<file path="config.mk">
export PLATFORM = asap7
export DESIGN_NAME = regfile_write_arbiter
export DESIGN_NICKNAME = d
export VERILOG_FILES = /design/src/rtl/regfile_write_arbiter.sv
export SDC_FILE = /design/constraint.sdc
export NUM_CORES = 1
export LEC_CHECK = 0
export BUFFER_PORTS_ARGS = -buffer_cell BUFx4_ASAP7_75t_R
export CAP_MARGIN = 20
export CORE_MARGIN = 0.5
export CORE_UTILIZATION = 45
export CORNER = TC
export DETAILED_ROUTE_END_ITERATION = 8
export GPL_ROUTABILITY_DRIVEN = 0
export GPL_TIMING_DRIVEN = 0
export PLACE_DENSITY = 0.77
export REMOVE_ABC_BUFFERS = 1
export SLEW_MARGIN = 25
export SYNTH_ARGS = -nofsm -noshare
export SYNTH_HDL_FRONTEND = slang
export SYNTH_SLANG_ARGS = --single-unit
</file>
<file path="constraint.sdc">
# times in ps, capacitances in fF
create_clock -name clk -period 653 [get_ports clk]
set_input_delay 65.3 -clock clk [delete_from_list [all_inputs] [get_ports clk]]
set_output_delay 65.3 -clock clk [all_outputs]
set_load 2 [all_outputs]
</file>
<file path="src/rtl/regfile_write_arbiter.sv">
// Arbitrates the ALU and load writeback paths onto the single register-file write port.
// Each source has a one-entry buffer; grants are round-robin, with MEM first on a same-index collision.
module regfile_write_arbiter #(
  parameter int unsigned DATA_W   = 64,
  parameter int unsigned ZERO_REG = 31,
  parameter int unsigned CNT_W    = 16
) (
  input  logic              clk,
  input  logic              reset_n,
  input  logic              alu_valid,
  output logic              alu_ready,
  input  logic [4:0]        alu_addr,
  input  logic [DATA_W-1:0] alu_data,
  input  logic              mem_valid,
  output logic              mem_ready,
  input  logic [4:0]        mem_addr,
  input  logic [DATA_W-1:0] mem_data,
  output logic              wr_en,
  output logic [4:0]        wr_addr,
  output logic [DATA_W-1:0] wr_data,
  output logic [31:0]       wr_sel,
  output logic [CNT_W-1:0]  conflict_cnt
);

  localparam int unsigned AW   = 5;
  localparam int unsigned NREG = 32;

  typedef enum logic {SRC_ALU = 1'b0, SRC_MEM = 1'b1} src_e;

  logic              alu_full_q, alu_full_d;
  logic [AW-1:0]     alu_addr_q, alu_addr_d;
  logic [DATA_W-1:0] alu_data_q, alu_data_d;
  logic              mem_full_q, mem_full_d;
  logic [AW-1:0]     mem_addr_q, mem_addr_d;
  logic [DATA_W-1:0] mem_data_q, mem_data_d;
  src_e              last_q, last_d;
  logic              wr_en_q, wr_en_d;
  logic [AW-1:0]     wr_addr_q, wr_addr_d;
  logic [DATA_W-1:0] wr_data_q, wr_data_d;
  logic [NREG-1:0]   wr_sel_q, wr_sel_d;
  logic [CNT_W-1:0]  conflict_q, conflict_d;

  logic              gnt_alu, gnt_mem, gnt_any, both_full;
  logic [AW-1:0]     gnt_addr;
  logic [DATA_W-1:0] gnt_data;

  // Grant depends only on buffered state, never on incoming valids.
  always_comb begin
    gnt_alu   = 1'b0;
    gnt_mem   = 1'b0;
    both_full = alu_full_q & mem_full_q;
    if (both_full) begin
      // Same index: the older load lands first so the younger ALU value wins.
      if (alu_addr_q == mem_addr_q) begin
        gnt_mem = 1'b1;
      end else if (last_q == SRC_MEM) begin
        gnt_alu = 1'b1;
      end else begin
        gnt_mem = 1'b1;
      end
    end else if (alu_full_q) begin
      gnt_alu = 1'b1;
    end else if (mem_full_q) begin
      gnt_mem = 1'b1;
    end
    gnt_any  = gnt_alu | gnt_mem;
    gnt_addr = gnt_mem ? mem_addr_q : alu_addr_q;
    gnt_data = gnt_mem ? mem_data_q : alu_data_q;
  end

  assign alu_ready = ~alu_full_q | gnt_alu;
  assign mem_ready = ~mem_full_q | gnt_mem;

  // Next-state for buffers, pointer, output command and conflict counter.
  always_comb begin
    alu_full_d = alu_full_q;
    alu_addr_d = alu_addr_q;
    alu_data_d = alu_data_q;
    mem_full_d = mem_full_q;
    mem_addr_d = mem_addr_q;
    mem_data_d = mem_data_q;
    last_d     = last_q;
    wr_en_d    = 1'b0;
    wr_addr_d  = wr_addr_q;
    wr_data_d  = wr_data_q;
    wr_sel_d   = '0;
    conflict_d = conflict_q;

    if (alu_valid && alu_ready) begin
      alu_full_d = 1'b1;
      alu_addr_d = alu_addr;
      alu_data_d = alu_data;
    end else if (gnt_alu) begin
      alu_full_d = 1'b0;
    end

    if (mem_valid && mem_ready) begin
      mem_full_d = 1'b1;
      mem_addr_d = mem_addr;
      mem_data_d = mem_data;
    end else if (gnt_mem) begin
      mem_full_d = 1'b0;
    end

    if (gnt_any) begin
      last_d = gnt_mem ? SRC_MEM : SRC_ALU;
      if (gnt_addr != AW'(ZERO_REG)) begin
        wr_en_d   = 1'b1;
        wr_addr_d = gnt_addr;
        wr_data_d = gnt_data;
        wr_sel_d  = NREG'(1) << gnt_addr;
      end
    end

    if (both_full && (conflict_q != {CNT_W{1'b1}})) begin
      conflict_d = conflict_q + CNT_W'(1);
    end
  end

  always_ff @(posedge clk or negedge reset_n) begin
    if (!reset_n) begin
      alu_full_q <= 1'b0;
      alu_addr_q <= '0;
      alu_data_q <= '0;
      mem_full_q <= 1'b0;
      mem_addr_q <= '0;
      mem_data_q <= '0;
      last_q     <= SRC_MEM;
      wr_en_q    <= 1'b0;
      wr_addr_q  <= '0;
      wr_data_q  <= '0;
      wr_sel_q   <= '0;
      conflict_q <= '0;
    end else begin
      alu_full_q <= alu_full_d;
      alu_addr_q <= alu_addr_d;
      alu_data_q <= alu_data_d;
      mem_full_q <= mem_full_d;
      mem_addr_q <= mem_addr_d;
      mem_data_q <= mem_data_d;
      last_q     <= last_d;
      wr_en_q    <= wr_en_d;
      wr_addr_q  <= wr_addr_d;
      wr_data_q  <= wr_data_d;
      wr_sel_q   <= wr_sel_d;
      conflict_q <= conflict_d;
    end
  end

  assign wr_en        = wr_en_q;
  assign wr_addr      = wr_addr_q;
  assign wr_data      = wr_data_q;
  assign wr_sel       = wr_sel_q;
  assign conflict_cnt = conflict_q;

endmodule

</file>
==> key figures, run 1 <==
Critical path
  – Crit path launch: mem_addr_q[0]
  – RR Endpoint: wr_data[21]
  – Req. time, crit path: about 740 ps
  – Reg2reg start: mem_addr_q[0]
  – R2r setup slk: 96 ps
  – Worst Reg-to-Reg Cells: 11
  – Crit path DAT: 644 ps
  – CP max stage delay: about 90 ps
  – CP max-delay cell: DFFASRHQNx1
  – Worst Setup End Kind: flop
  – Crit Path Category: reg2reg
  – Worst path cell trace: XOR2x2 -> OR3x1 -> OAI21x1 -> BUFx6f -> AO221x2 -> BUFx6f -> BUFx12 -> NAND2x2 -> BUFx12f -> BUFx12f -> OAI21x1
  – Crit path max fanout: 19
  – Setup crit start kind: flop

Timing
  – Worst-Margin Slew: between 150 and 200 ps
  – Final setup viols: 0
  – Tmin final: around 560 ps
  – RSZ-0062 raised after global routing: no
  – Setup_tns: 0 ps
  – Max Clk Rate: approximately 1800 MHz
  – Final Max Slew Viols: 0
  – Period utilization: 85.35%
  – Fin. Hold Viols: 0
  – Worst Skew: around 8.6 ps
  – Final WS setup: 95.67 ps
  – Relative slew slack: a little under half

Route
  – Antenna-violating nets left: 0
  – Vias: 13810
  – Final Routed Wirelength: 4181 um
  – Drt wl/cell: 2.041 um
  – DRC Markers: 0
  – Pre-Repair DR Iteration Count: 4
  – Via/cell ratio: just under 7
  – DRT iter0 DRCs: ~340

Placed design
  – DP Worst Slack: 98.58 ps
  – Post-DP Area: approximately 220 um2
  – Dpl hpwl: approximately 2700 um
  – Port Buffers: 260

Clock network
  – Num CTS Buffers: 31
  – H-tree depth: 1
  – # hold bufs at CTS: approximately 150
  – Clk sinks: around 260
  – Root Buffer: BUFx4
  – Postcts setup bufs: 0
  – Deepest clock path buffer count: 3
  – Later-pin clock latency in the skew report: 106 ps
  – Reg clk slew, reported paths: between 15 and 20 ps
  – TritonCTS clock tree: built
  – Post-cts resize count: 0

GRT
  – Number of global-route vias before repair: approximately 12000
  – First-pass GRT wire length: around 6200 um
  – Largest net degree at the start of global routing: 96
  – Total GRT Usage: 10.92%
  – Aggregate global routing overflow: 0

Flow run
  – Maxcap violations: 0

Yosys
  – Top-count cell post-synth: DFFASRHQNx1
  – Main flop type after synthesis: DFFASRHQNx1
  – Yosys reg bits: 258
  – Top cell type's share of synthesized area: 55.60%
  – Synth cell count leaders: DFFASRHQNx1 (258), AO21x1 (145), NOR2x1 (141)
  – Mapped Cells: around 1100
  – Area contributors post-synth: DFFASRHQNx1 (56%), AO21x1 (7.2%), NOR2x1 (7.0%)
  – Yosys warns: 1
  – Mapped Area: approximately 180 um2
  – Yosys top cell by area: DFFASRHQNx1
  – Fraction of synthesis flops using an asynchronous set or reset pin: 100.0%
  – Syn avg cell area: around 0.16 um2
  – Sequential area share after synthesis: a little under three fifths
  – Synth unique cells: 28

Floorplanning
  – Num ports: 262
  – Placeable core area: about 390 um2
  – Die area: between 400 and 500 um2
  – Die width: between 20 and 25 um
  – Initial Util: a little under half
  – Die span in y: 20.77 um
  – Core Rows: 73

Final layout
  – FILL cells: 1638
  – Antenna diodes: 0
  – Fin nets: slightly above 2000
  – Design area: about 250 um2
  – Syn-to-layout area delta: 42.05%
  – Area occupied by multi-input gates: ~65 um2
  – Fin util: ~64%
  – Register area: between 90 and 100 um2
  – Share of cells above drive strength 1: roughly two fifths

Power
  – Lkg Pwr: 176.2 nW
  – Total power: ~2.2 mW
  – Max VDD drop: roughly 0.0029 V
  – Power density over the cells: approximately 9000 mW/mm2

Min path
  – Type of the most critical hold path: in2reg
  – Worst Hold Path Cells: 3
  – Hold EP: alu_data_q[23]
  – HP Start: alu_data[23]

Status
  – Status: finished clean
-- final cells by class --
cell class / count / share of cell area, %
repair buffers: 580 / 22.73
tie cells: 259 / 4.534
inverters: 129 / 2.258
multi-input cells: 622 / 26.21
flip-flops and latches: 258 / 39.14
clock buffers: 52 / 3.326
well taps: 146 / 1.704
clock inverters: 3 / 0.08753
-- power by group --
part	total, mW	internal, mW	switching [mW]
clock network	0.410	0.242	0.168
logic	0.993	0.516	0.477
registers	0.802	0.658	0.143
-- cell families after synthesis --
logic type,Yosys count,synth area share [%]
compound gates,372,23.93
flops,258,55.60
simple gates,234,11.85
buf+inv,213,7.112
xor+xnor,16,1.459
other cells,2,0.04973
-- worst max-delay path: cells and delay by family, from the launching register on --
kind / cells / cell delay (ps)
AOI/OAI and AO/OA: 3 / 125
and+or+nand+nor: 2 / 92
buffers and inverters: 5 / 166
xor gates and xnor gates: 1 / 43
DFF: 1 / 90
-- sequential cells by signal, indices dropped and copies added, names as in the netlist --
| name | flops |
|---|---|
| wr_sel | 31 |
| mem_full_q | 1 |
| alu_data_q | 64 |
| wr_en | 1 |
| wr_data | 64 |
| alu_full_q | 1 |
| mem_addr_q | 5 |
| wr_addr | 5 |
| mem_data_q | 64 |
| alu_addr_q | 5 |
| last_q | 1 |
| conflict_cnt | 16 |
-- placed cells by master, fill, tap and decap left out, types with 13 or more instances in the layout --
cell type      n
BUFx2        282
BUFx4        262
DFFASRHQNx1  258
TIEHIx1      258
AO21x1       145
NOR2x1       141
INVx1        129
OAI21x1       75
AO22x1        68
AO221x1       68
AND2x2        51
BUFx8         37
BUFx6f        18
XNOR2x2       13
BUFx12f       13
-- through the flow --
| stage | instances | hold WS (ps) |
|---|---|---|
| after floorplan | 1268 | 38.63 |
| after detailed placement | 1717 | 56.63 |
| after global placement | 1674 | 56.49 |
| after global routing | 2049 | -0.9857 |
| after CTS | 1917 | 0.05240 |
| final | 2049 | 6.855 |
-- worst max-delay path by stage --
stage                             end  slack (ps)  cells past startpoint
after floorplan                 wr_en        -186                      5
after global placement          wr_en        -676                      5
after detailed placement  wr_data[29]          99                     11
after CTS                  wr_data[2]          99                     11
after global routing       wr_data[2]          74                     11
final                     wr_data[21]          96                     11
-- routing by layer --
layer,wire (um),share of wire [%],track usage [%],vias up
M5,165,3.9,2.565,0
M7,0,0,0,-
M1,-,-,-,5026
M4,461,11,2.679,210
M2,1350,32,24.58,7500
M6,0,0,0,0
M3,2204,53,23.57,1076
Note: power is estimated with default switching activity, not from simulation.
==> run 2: changes to the inputs <==
--- a/config.mk
+++ b/config.mk
@@ -6,7 +6,7 @@
 export NUM_CORES = 1
 export LEC_CHECK = 0
 export BUFFER_PORTS_ARGS = -buffer_cell BUFx4_ASAP7_75t_R
-export CAP_MARGIN = 20
+export CORE_ASPECT_RATIO = 0.7
 export CORE_MARGIN = 0.5
 export CORE_UTILIZATION = 45
 export CORNER = TC
==> run 2 against run 1 <==
  * Cell count decreased by 16%
  * Count of clock-buffer cells in the layout decreased by 29
  * Register-to-register slack improved by 30 ps
  * Final area decreased by 9.5%
  * Routed wire length fell by 8.7%
  * Utilization down 6.0 points
  * Critical path depth up 1
  * Critical path type unchanged
==> key figures, run 2 (synthesized netlist as in run 1, its figures left out) <==
Route
  – DRT iter0 DRCs: 349 (+2.3%)
  – Antenna-violating nets left: 0 (unchanged)
  – WL M3: 1811 um (-18%)
  – M2 Routed Length: 1366 um (+1.2%)
  – Vias: 12360 (-10%)
  – Final Routed Wirelength: 3819 um (-8.7%)
  – Pre-Repair DR Iteration Count: 4 (unchanged)
  – Drt wl/cell: 2.219 um (+8.8%)
  – Via/cell ratio: 7.183 (+6.6%)
  – DRC Markers: 0 (unchanged)
  – M4 WL: 497 um (+7.8%)

Power
  – Seq pwr share: 38.0% (+1.6 points)
  – Power density over the cells: 9287 mW/mm2 (+5.2%)
  – Internal Power: 1.334 mW (-5.8%)
  – Gate power share: 45.7% (+0.7 points)
  – Sw frac: 36.46% (+0.72 points)
  – Max VDD drop: 0.003306 V (+15%)
  – NetSw: 0.7655 mW (-2.9%)
  – Lkg Pwr: 154.4 nW (-12%)
  – Clock power frac: 16.2% (-2.4 points)

Critical path
  – Worst Setup End Kind: flop
  – Crit Path Category: reg2reg
  – Setup crit start kind: flop
  – Crit path max fanout: 25 (+6)
  – Crit path DAT: 586 ps (-57 ps)
  – Req. time, crit path: 713 ps (-27 ps)

Timing
  – Period utilization: 80.70% (-4.7 points)
  – RSZ-0062 raised after global routing: no
  – Tmin final: 527.0 ps (-30.37 ps)
  – Worst-Margin Slew: 225.3 ps (+54.11 ps)
  – Final setup viols: 0 (unchanged)
  – Fin. Hold Viols: 0 (unchanged)
  – Final Max Slew Viols: 0 (unchanged)
  – Max Clk Rate: 1898 MHz (+5.8%)
  – Worst Skew: 9.383 ps (+0.7734 ps)
  – Relative slew slack: 29.58% (-17 points)

Final layout
  – FILL cells: 1846 (+13%)
  – Area occupied by multi-input gates: 65.49 um2 (unchanged)
  – Antenna diodes: 0 (unchanged)
  – Register area: 97.80 um2 (unchanged)
  – Fin util: 58.31% (-6.0 points)
  – Final std cells w/o fill: 1721 (-16%)
  – Commonest non-fill, non-tap cell in the layout: BUFx4
  – Share of cells above drive strength 1: 26.27% (-12 points)
  – Syn-to-layout area delta: 28.54%
  – Fin nets: 1733 (-14%)
  – Commonest non-fill, non-tap cells in the layout: BUFx4 (259), DFFASRHQNx1 (258), TIEHIx1 (258)

Clock network
  – TritonCTS clock tree: built
  – H-tree depth: 1 (unchanged)
  – # hold bufs at CTS: 1 (-99%)
  – Root Buffer: BUFx8
  – Reg clk slew, reported paths: 20 ps (+3 ps)
  – Later-pin clock latency in the skew report: 85 ps (-22 ps)
  – Deepest clock path buffer count: 3 (unchanged)
  – Num CTS Buffers: 15 (-52%)
  – Clk sinks: 258 (unchanged)
  – Post-cts resize count: 0 (unchanged)
  – Postcts setup bufs: 0 (unchanged)

Floorplanning
  – Initial Util: 45.36% (+0.083 points)
  – Die width: 24.63 um (+19%)
  – Core Rows: 61 (-16%)
  – Num ports: 262 (unchanged)
  – Die area: 432.0 um2 (+0.15%)
  – Placeable core area: 387.8 um2 (-0.18%)
  – Die span in y: 17.54 um (-16%)

GRT
  – Aggregate global routing overflow: 0 (unchanged)
  – First-pass GRT wire length: 5966 um (-4.2%)
  – Number of global-route vias before repair: 11360 (-7.7%)
  – Total GRT Usage: 10.68% (-0.24 points)
  – Largest net degree at the start of global routing: 92 (-4.2%)

Placed design
  – Dpl hpwl: 2779 um (+3.3%)
  – Port Buffers: 260 (unchanged)
  – DP Cell Count: 1694 (-1.3%)

Status
  – Status: finished clean

Min path
  – Type of the most critical hold path: in2async

Flow run
  – Maxcap violations: 0 (unchanged)
==> run 2: path summary, 6_finish.rpt <==
path / slack [ps] / end / depth (start not counted) / start
min reg2reg: 56 / wr_data[41] / 1 / wr_data[41]
min in group clk: 7 / mem_addr_q[1] / 2 / mem_addr[1]
max: 126 / wr_data[37] / 12 / mem_addr_q[0]
min: 3 / wr_sel[4] / 2 / reset_n
max in group asynchronous: 485 / alu_data_q[12] / 4 / reset_n
max reg2reg: 126 / wr_data[37] / 12 / mem_addr_q[0]
==> run 2: through the flow <==
| stage | instance area (um2) | setup slack [ps] | setup TNS, ps | power [mW] | hold slack [ps] |
|---|---|---|---|---|---|
| after floorplan | 180.3 | -185.8 | -12097 | 1.413 | 38.63 |
| after global placement | 210.4 | -667.2 | -64193 | 1.691 | 56.27 |
| after detailed placement | 219.8 | 134.3 | 0 | 1.768 | 56.48 |
| after CTS | 225.7 | 134.3 | 0 | 2.107 | 5.649 |
| after global routing | 226.1 | 102.6 | 0 | 2.174 | 2.588 |
| final | 226.1 | 126.0 | 0 | 2.100 | 3.204 |
==> run 2: critical path, stage by stage (launching register included) <==
cell and delay (ps):
DFFASRHQNx1 91, XOR2x2 42, OR3x1 55, OAI21x1 42, BUFx6f 32, AO221x2 40, BUFx12f 24, BUFx12f 24
BUFx12f 23, NAND2x2 24, BUFx12f 28, BUFx12 37, OAI21x1 15
==> run 2: layout make-up <==
| type | instances | share of cell area, % |
|---|---|---|
| clock inverters | 2 | 0.09028 |
| repair buffers | 306 | 16.12 |
| well taps | 122 | 1.573 |
| inverters | 129 | 2.496 |
| clock buffers | 23 | 2.483 |
| tie cells | 259 | 5.011 |
| flip-flops and latches | 258 | 43.26 |
| multi-input cells | 622 | 28.97 |
==> run 2: power by group through the flow <==
stage          Combinational [mW]  Clock, mW  Sequential (mW)
6_report                    0.960      0.341            0.799
5_1_grt                      1.01      0.357            0.810
4_1_cts                     0.963      0.345            0.799
3_5_place_dp                0.960          0            0.808
3_3_place_gp                0.879          0            0.812
2_1_floorplan               0.622          0            0.791
==> run 2: routing by layer <==
metal,GRT usage [%],vias up
M1,-,4432
M2,26.14,6793
M3,21.08,952
M4,3.452,183
M5,2.081,2
M6,0,0
M7,0,-
==> run 3: changes to the inputs <==
--- a/config.mk
+++ b/config.mk
@@ -5,6 +5,7 @@
 export SDC_FILE = /design/constraint.sdc
 export NUM_CORES = 1
 export LEC_CHECK = 0
+export ABC_AREA = 1
 export BUFFER_PORTS_ARGS = -buffer_cell BUFx4_ASAP7_75t_R
 export CORE_ASPECT_RATIO = 0.7
 export CORE_MARGIN = 0.5
==> constraint.sdc (replaced) <==
# times in ps, capacitances in fF
create_clock -name clk -period 536 [get_ports clk]
set_input_delay 53.6 -clock clk [delete_from_list [all_inputs] [get_ports clk]]
set_output_delay 53.6 -clock clk [all_outputs]
set_load 2 [all_outputs]
==> run 3 against run 2 <==
  * Synthesized cell count grew 14%
  * Non-clock buffer count grew 187
  * Cell count grew 20%
  * Die area grew 7.6%
  * Utilization grew 3.9 points
  * Sequential share of layout area shrank 5.5 points
  * Critical path depth grew 4
  * Via count grew 14%
  * Critical endpoint is now wr_data[30]
  * Largest power group unchanged
==> key figures, run 3 <==
GRT
  – Aggregate global routing overflow: 0 (unchanged)
  – Largest net degree at the start of global routing: 93 (+1.1%)
  – Number of global-route vias before repair: 13080 (+15%)
  – Total GRT Usage: 11.33% (+0.65 points)
  – First-pass GRT wire length: 6786 um (+14%)

Floorplanning
  – Placeable core area: 416.1 um2 (+7.3%)
  – Num ports: 262 (unchanged)
  – Die area: 464.8 um2 (+7.6%)
  – Core Rows: 63 (+3.3%)
  – Initial Util: 45.65% (+0.29 points)
  – Die width: 25.56 um (+3.8%)
  – Die span in y: 18.19 um (+3.7%)

Route
  – Uppermost layer routed: M5
  – Pre-Repair DR Iteration Count: 4 (unchanged)
  – DRC Markers: 0 (unchanged)
  – M2 Routed Length: 1435 um (+5.1%)
  – Drt wl/cell: 2.111 um (-4.9%)
  – Via/cell ratio: 6.829 (-4.9%)
  – M4 WL: 596 um (+20%)
  – Final Routed Wirelength: 4350 um (+14%)
  – DRT iter0 DRCs: 257 (-26%)
  – WL M3: 2187 um (+21%)
  – Vias: 14070 (+14%)
  – Antenna-violating nets left: 0 (unchanged)

Yosys
  – Synth cell count leaders: DFFASRHQNx1 (258), NAND2x1 (157), OAI21x1 (152)
  – Yosys top cell by area: DFFASRHQNx1
  – Fraction of synthesis flops using an asynchronous set or reset pin: 100.0% (unchanged)
  – Area contributors post-synth: DFFASRHQNx1 (51%), OAI21x1 (9.3%), NAND2x1 (7.2%)
  – Syn avg cell area: 0.1526 um2 (-5.0%)
  – Mapped Area: 189.9 um2 (+8.0%)
  – Top cell type's share of synthesized area: 51.49% (-4.1 points)
  – Mapped Cells: 1245 (+14%)
  – Main flop type after synthesis: DFFASRHQNx1
  – Yosys reg bits: 258 (unchanged)
  – Top-count cell post-synth: DFFASRHQNx1
  – Synth unique cells: 26 (-7.1%)
  – Sequential area share after synthesis: 51.49% (-4.1 points)
  – Yosys warns: 1 (unchanged)

Power
  – Max VDD drop: 0.004758 V (+44%)
  – Internal Power: 1.591 mW (+19%)
  – NetSw: 1.046 mW (+37%)
  – Total power: 2.637 mW (+26%)
  – Gate power share: 51.6% (+5.9 points)
  – Lkg Pwr: 187.9 nW (+22%)
  – Seq pwr share: 32.7% (-5.3 points)
  – Power density over the cells: 10180 mW/mm2 (+9.6%)
  – Clock power frac: 15.7% (-0.5 points)
  – Sw frac: 39.66% (+3.2 points)

Critical path
  – Crit Path Category: reg2reg
  – Crit path max fanout: 26 (+4.0%)
  – Crit path DAT: 585 ps (about the same)
  – Setup crit start kind: flop
  – Req. time, crit path: 599 ps (-113 ps)
  – Worst Setup End Kind: flop
  – Crit path launch: alu_addr_q[3]
  – Reg2reg start: alu_addr_q[3]

Timing
  – Fin. Hold Viols: 0 (unchanged)
  – WHS: 12.60 ps (+9.397 ps)
  – Final setup viols: 0 (unchanged)
  – Period utilization: 97.38% (+17 points)
  – Tmin final: 522.0 ps (-4.992 ps)
  – Max Clk Rate: 1916 MHz (+0.96%)
  – Final Max Slew Viols: 0 (unchanged)
  – Relative slew slack: 32.10% (+2.5 points)
  – Final WS setup: 14.03 ps (-112.0 ps)
  – Worst-Margin Slew: 217.3 ps (-8.061 ps)
  – Worst Skew: 8.021 ps (-1.362 ps)
  – Setup_tns: 0 ps (unchanged)

Clock network
  – Clk sinks: 258 (unchanged)
  – Root Buffer: BUFx8
  – Later-pin clock latency in the skew report: 83 ps (-2 ps)
  – Reg clk slew, reported paths: 17 ps (-3 ps)
  – Num CTS Buffers: 15 (unchanged)
  – TritonCTS clock tree: built
  – Deepest clock path buffer count: 3 (unchanged)
  – H-tree depth: 1 (unchanged)

Final layout
  – Area occupied by multi-input gates: 81.79 um2 (+25%)
  – Fin nets: 2069 (+19%)
  – Antenna diodes: 0 (unchanged)
  – Commonest non-fill, non-tap cell in the layout: BUFx4
  – Commonest non-fill, non-tap cells in the layout: BUFx4 (259), DFFASRHQNx1 (258), TIEHIx1 (258)
  – Register area: 97.80 um2 (unchanged)
  – Syn-to-layout area delta: 36.37%
  – Fin util: 62.25% (+3.9 points)
  – Share of cells above drive strength 1: 32.71% (+6.4 points)
  – FILL cells: 1897 (+2.8%)

Status
  – Status: finished clean

Placed design
  – Dpl hpwl: 3089 um (+11%)
  – DP Worst Slack: -95.69 ps (-230.0 ps)
  – Port Buffers: 260 (unchanged)

Min path
  – HP Start: mem_addr[4]
  – Type of the most critical hold path: in2reg

Flow run
  – Maxcap violations: 0 (unchanged)
==> run 3: kinds of logic (layout without fill, tap and decap cells) <==
group,after synthesis,count (layout),synth area share (%)
AOI/OAI and AO/OA,371,371,20.10
xor gates and xnor gates,19,19,1.612
buffers and inverters,220,653,6.594
other,2,259,0.04606
and+or+nand+nor,375,375,20.16
DFF,258,258,51.49
==> run 3: area by class of cell <==
type                            instances  share of cell area [%]
Clock buffer                           22                   2.145
Clock inverter                          3                  0.1013
Inverter                              134                   2.330
Multi-Input combinational cell        765                   31.58
Sequential cell                       258                   37.76
Tap cell                              126                   1.419
Tie cell                              259                   4.374
Timing Repair Buffer                  493                   20.26
Timing Repair inverter                  1                 0.03377
==> run 3: repair_timing <==
action / 4_1_cts / 5_1_grt
setup buffers: 18 / 6
setup endpoints to repair: 70 / 61
gates cloned: 0 / 1
pin swaps: 4 / 17
hold buffers: 133 / 7
gates resized for setup: 6 / 22
endpoints found under the hold margin: 213 / 14
==> run 3: through the flow <==
step / instance area (um2) / std cells
after detailed placement: 237.8 / 1871
after CTS: 255.3 / 2047
after floorplan: 194.5 / 1416
after global placement: 224.7 / 1802
final: 259.0 / 2061
after global routing: 259.0 / 2061
==> run 3: final timing paths <==
kind	end	slack [ps]	depth (start not counted)
min in group asynchronous	mem_data_q[23]	19	4
hold / removal	mem_addr_q[4]	13	3
max in group asynchronous	last_q	384	5
setup reg to reg	wr_data[30]	14	16
setup / recovery	wr_data[30]	14	16
hold reg to reg	conflict_cnt[10]	59	1
==> run 3: routing by layer <==
layer  up-vias  global-route usage (%)
M1        5095                       -
M2        7758                   26.99
M3        1039                   23.48
M4         182                   3.360
M5           0                   1.661
M6           0                       0
M7           -                       0
==> run 3: critical path: stages, from the launching register on <==
cell and delay (ps):
DFFASRHQNx1 66, XOR2x2 39, NOR2x1 12, NAND2x1 15
OAI21x1 17, BUFx6f 28, NAND2x2 19, BUFx12f 22
BUFx12 25, NOR2x1 18, AOI21x1 23, NOR2x2 18
BUFx10 30, INVx11 17, BUFx24 28, NAND3x2 17
NAND2x1 15
==> run 3: power groups by stage <==
stage          Clock, mW  Combinational [mW]  Sequential (mW)
2_1_floorplan          0               0.850            0.868
3_3_place_gp           0                1.15            0.877
3_5_place_dp           0                1.28            0.880
4_1_cts            0.418                1.33            0.862
5_1_grt            0.434                1.42            0.870
6_report           0.415                1.36            0.862
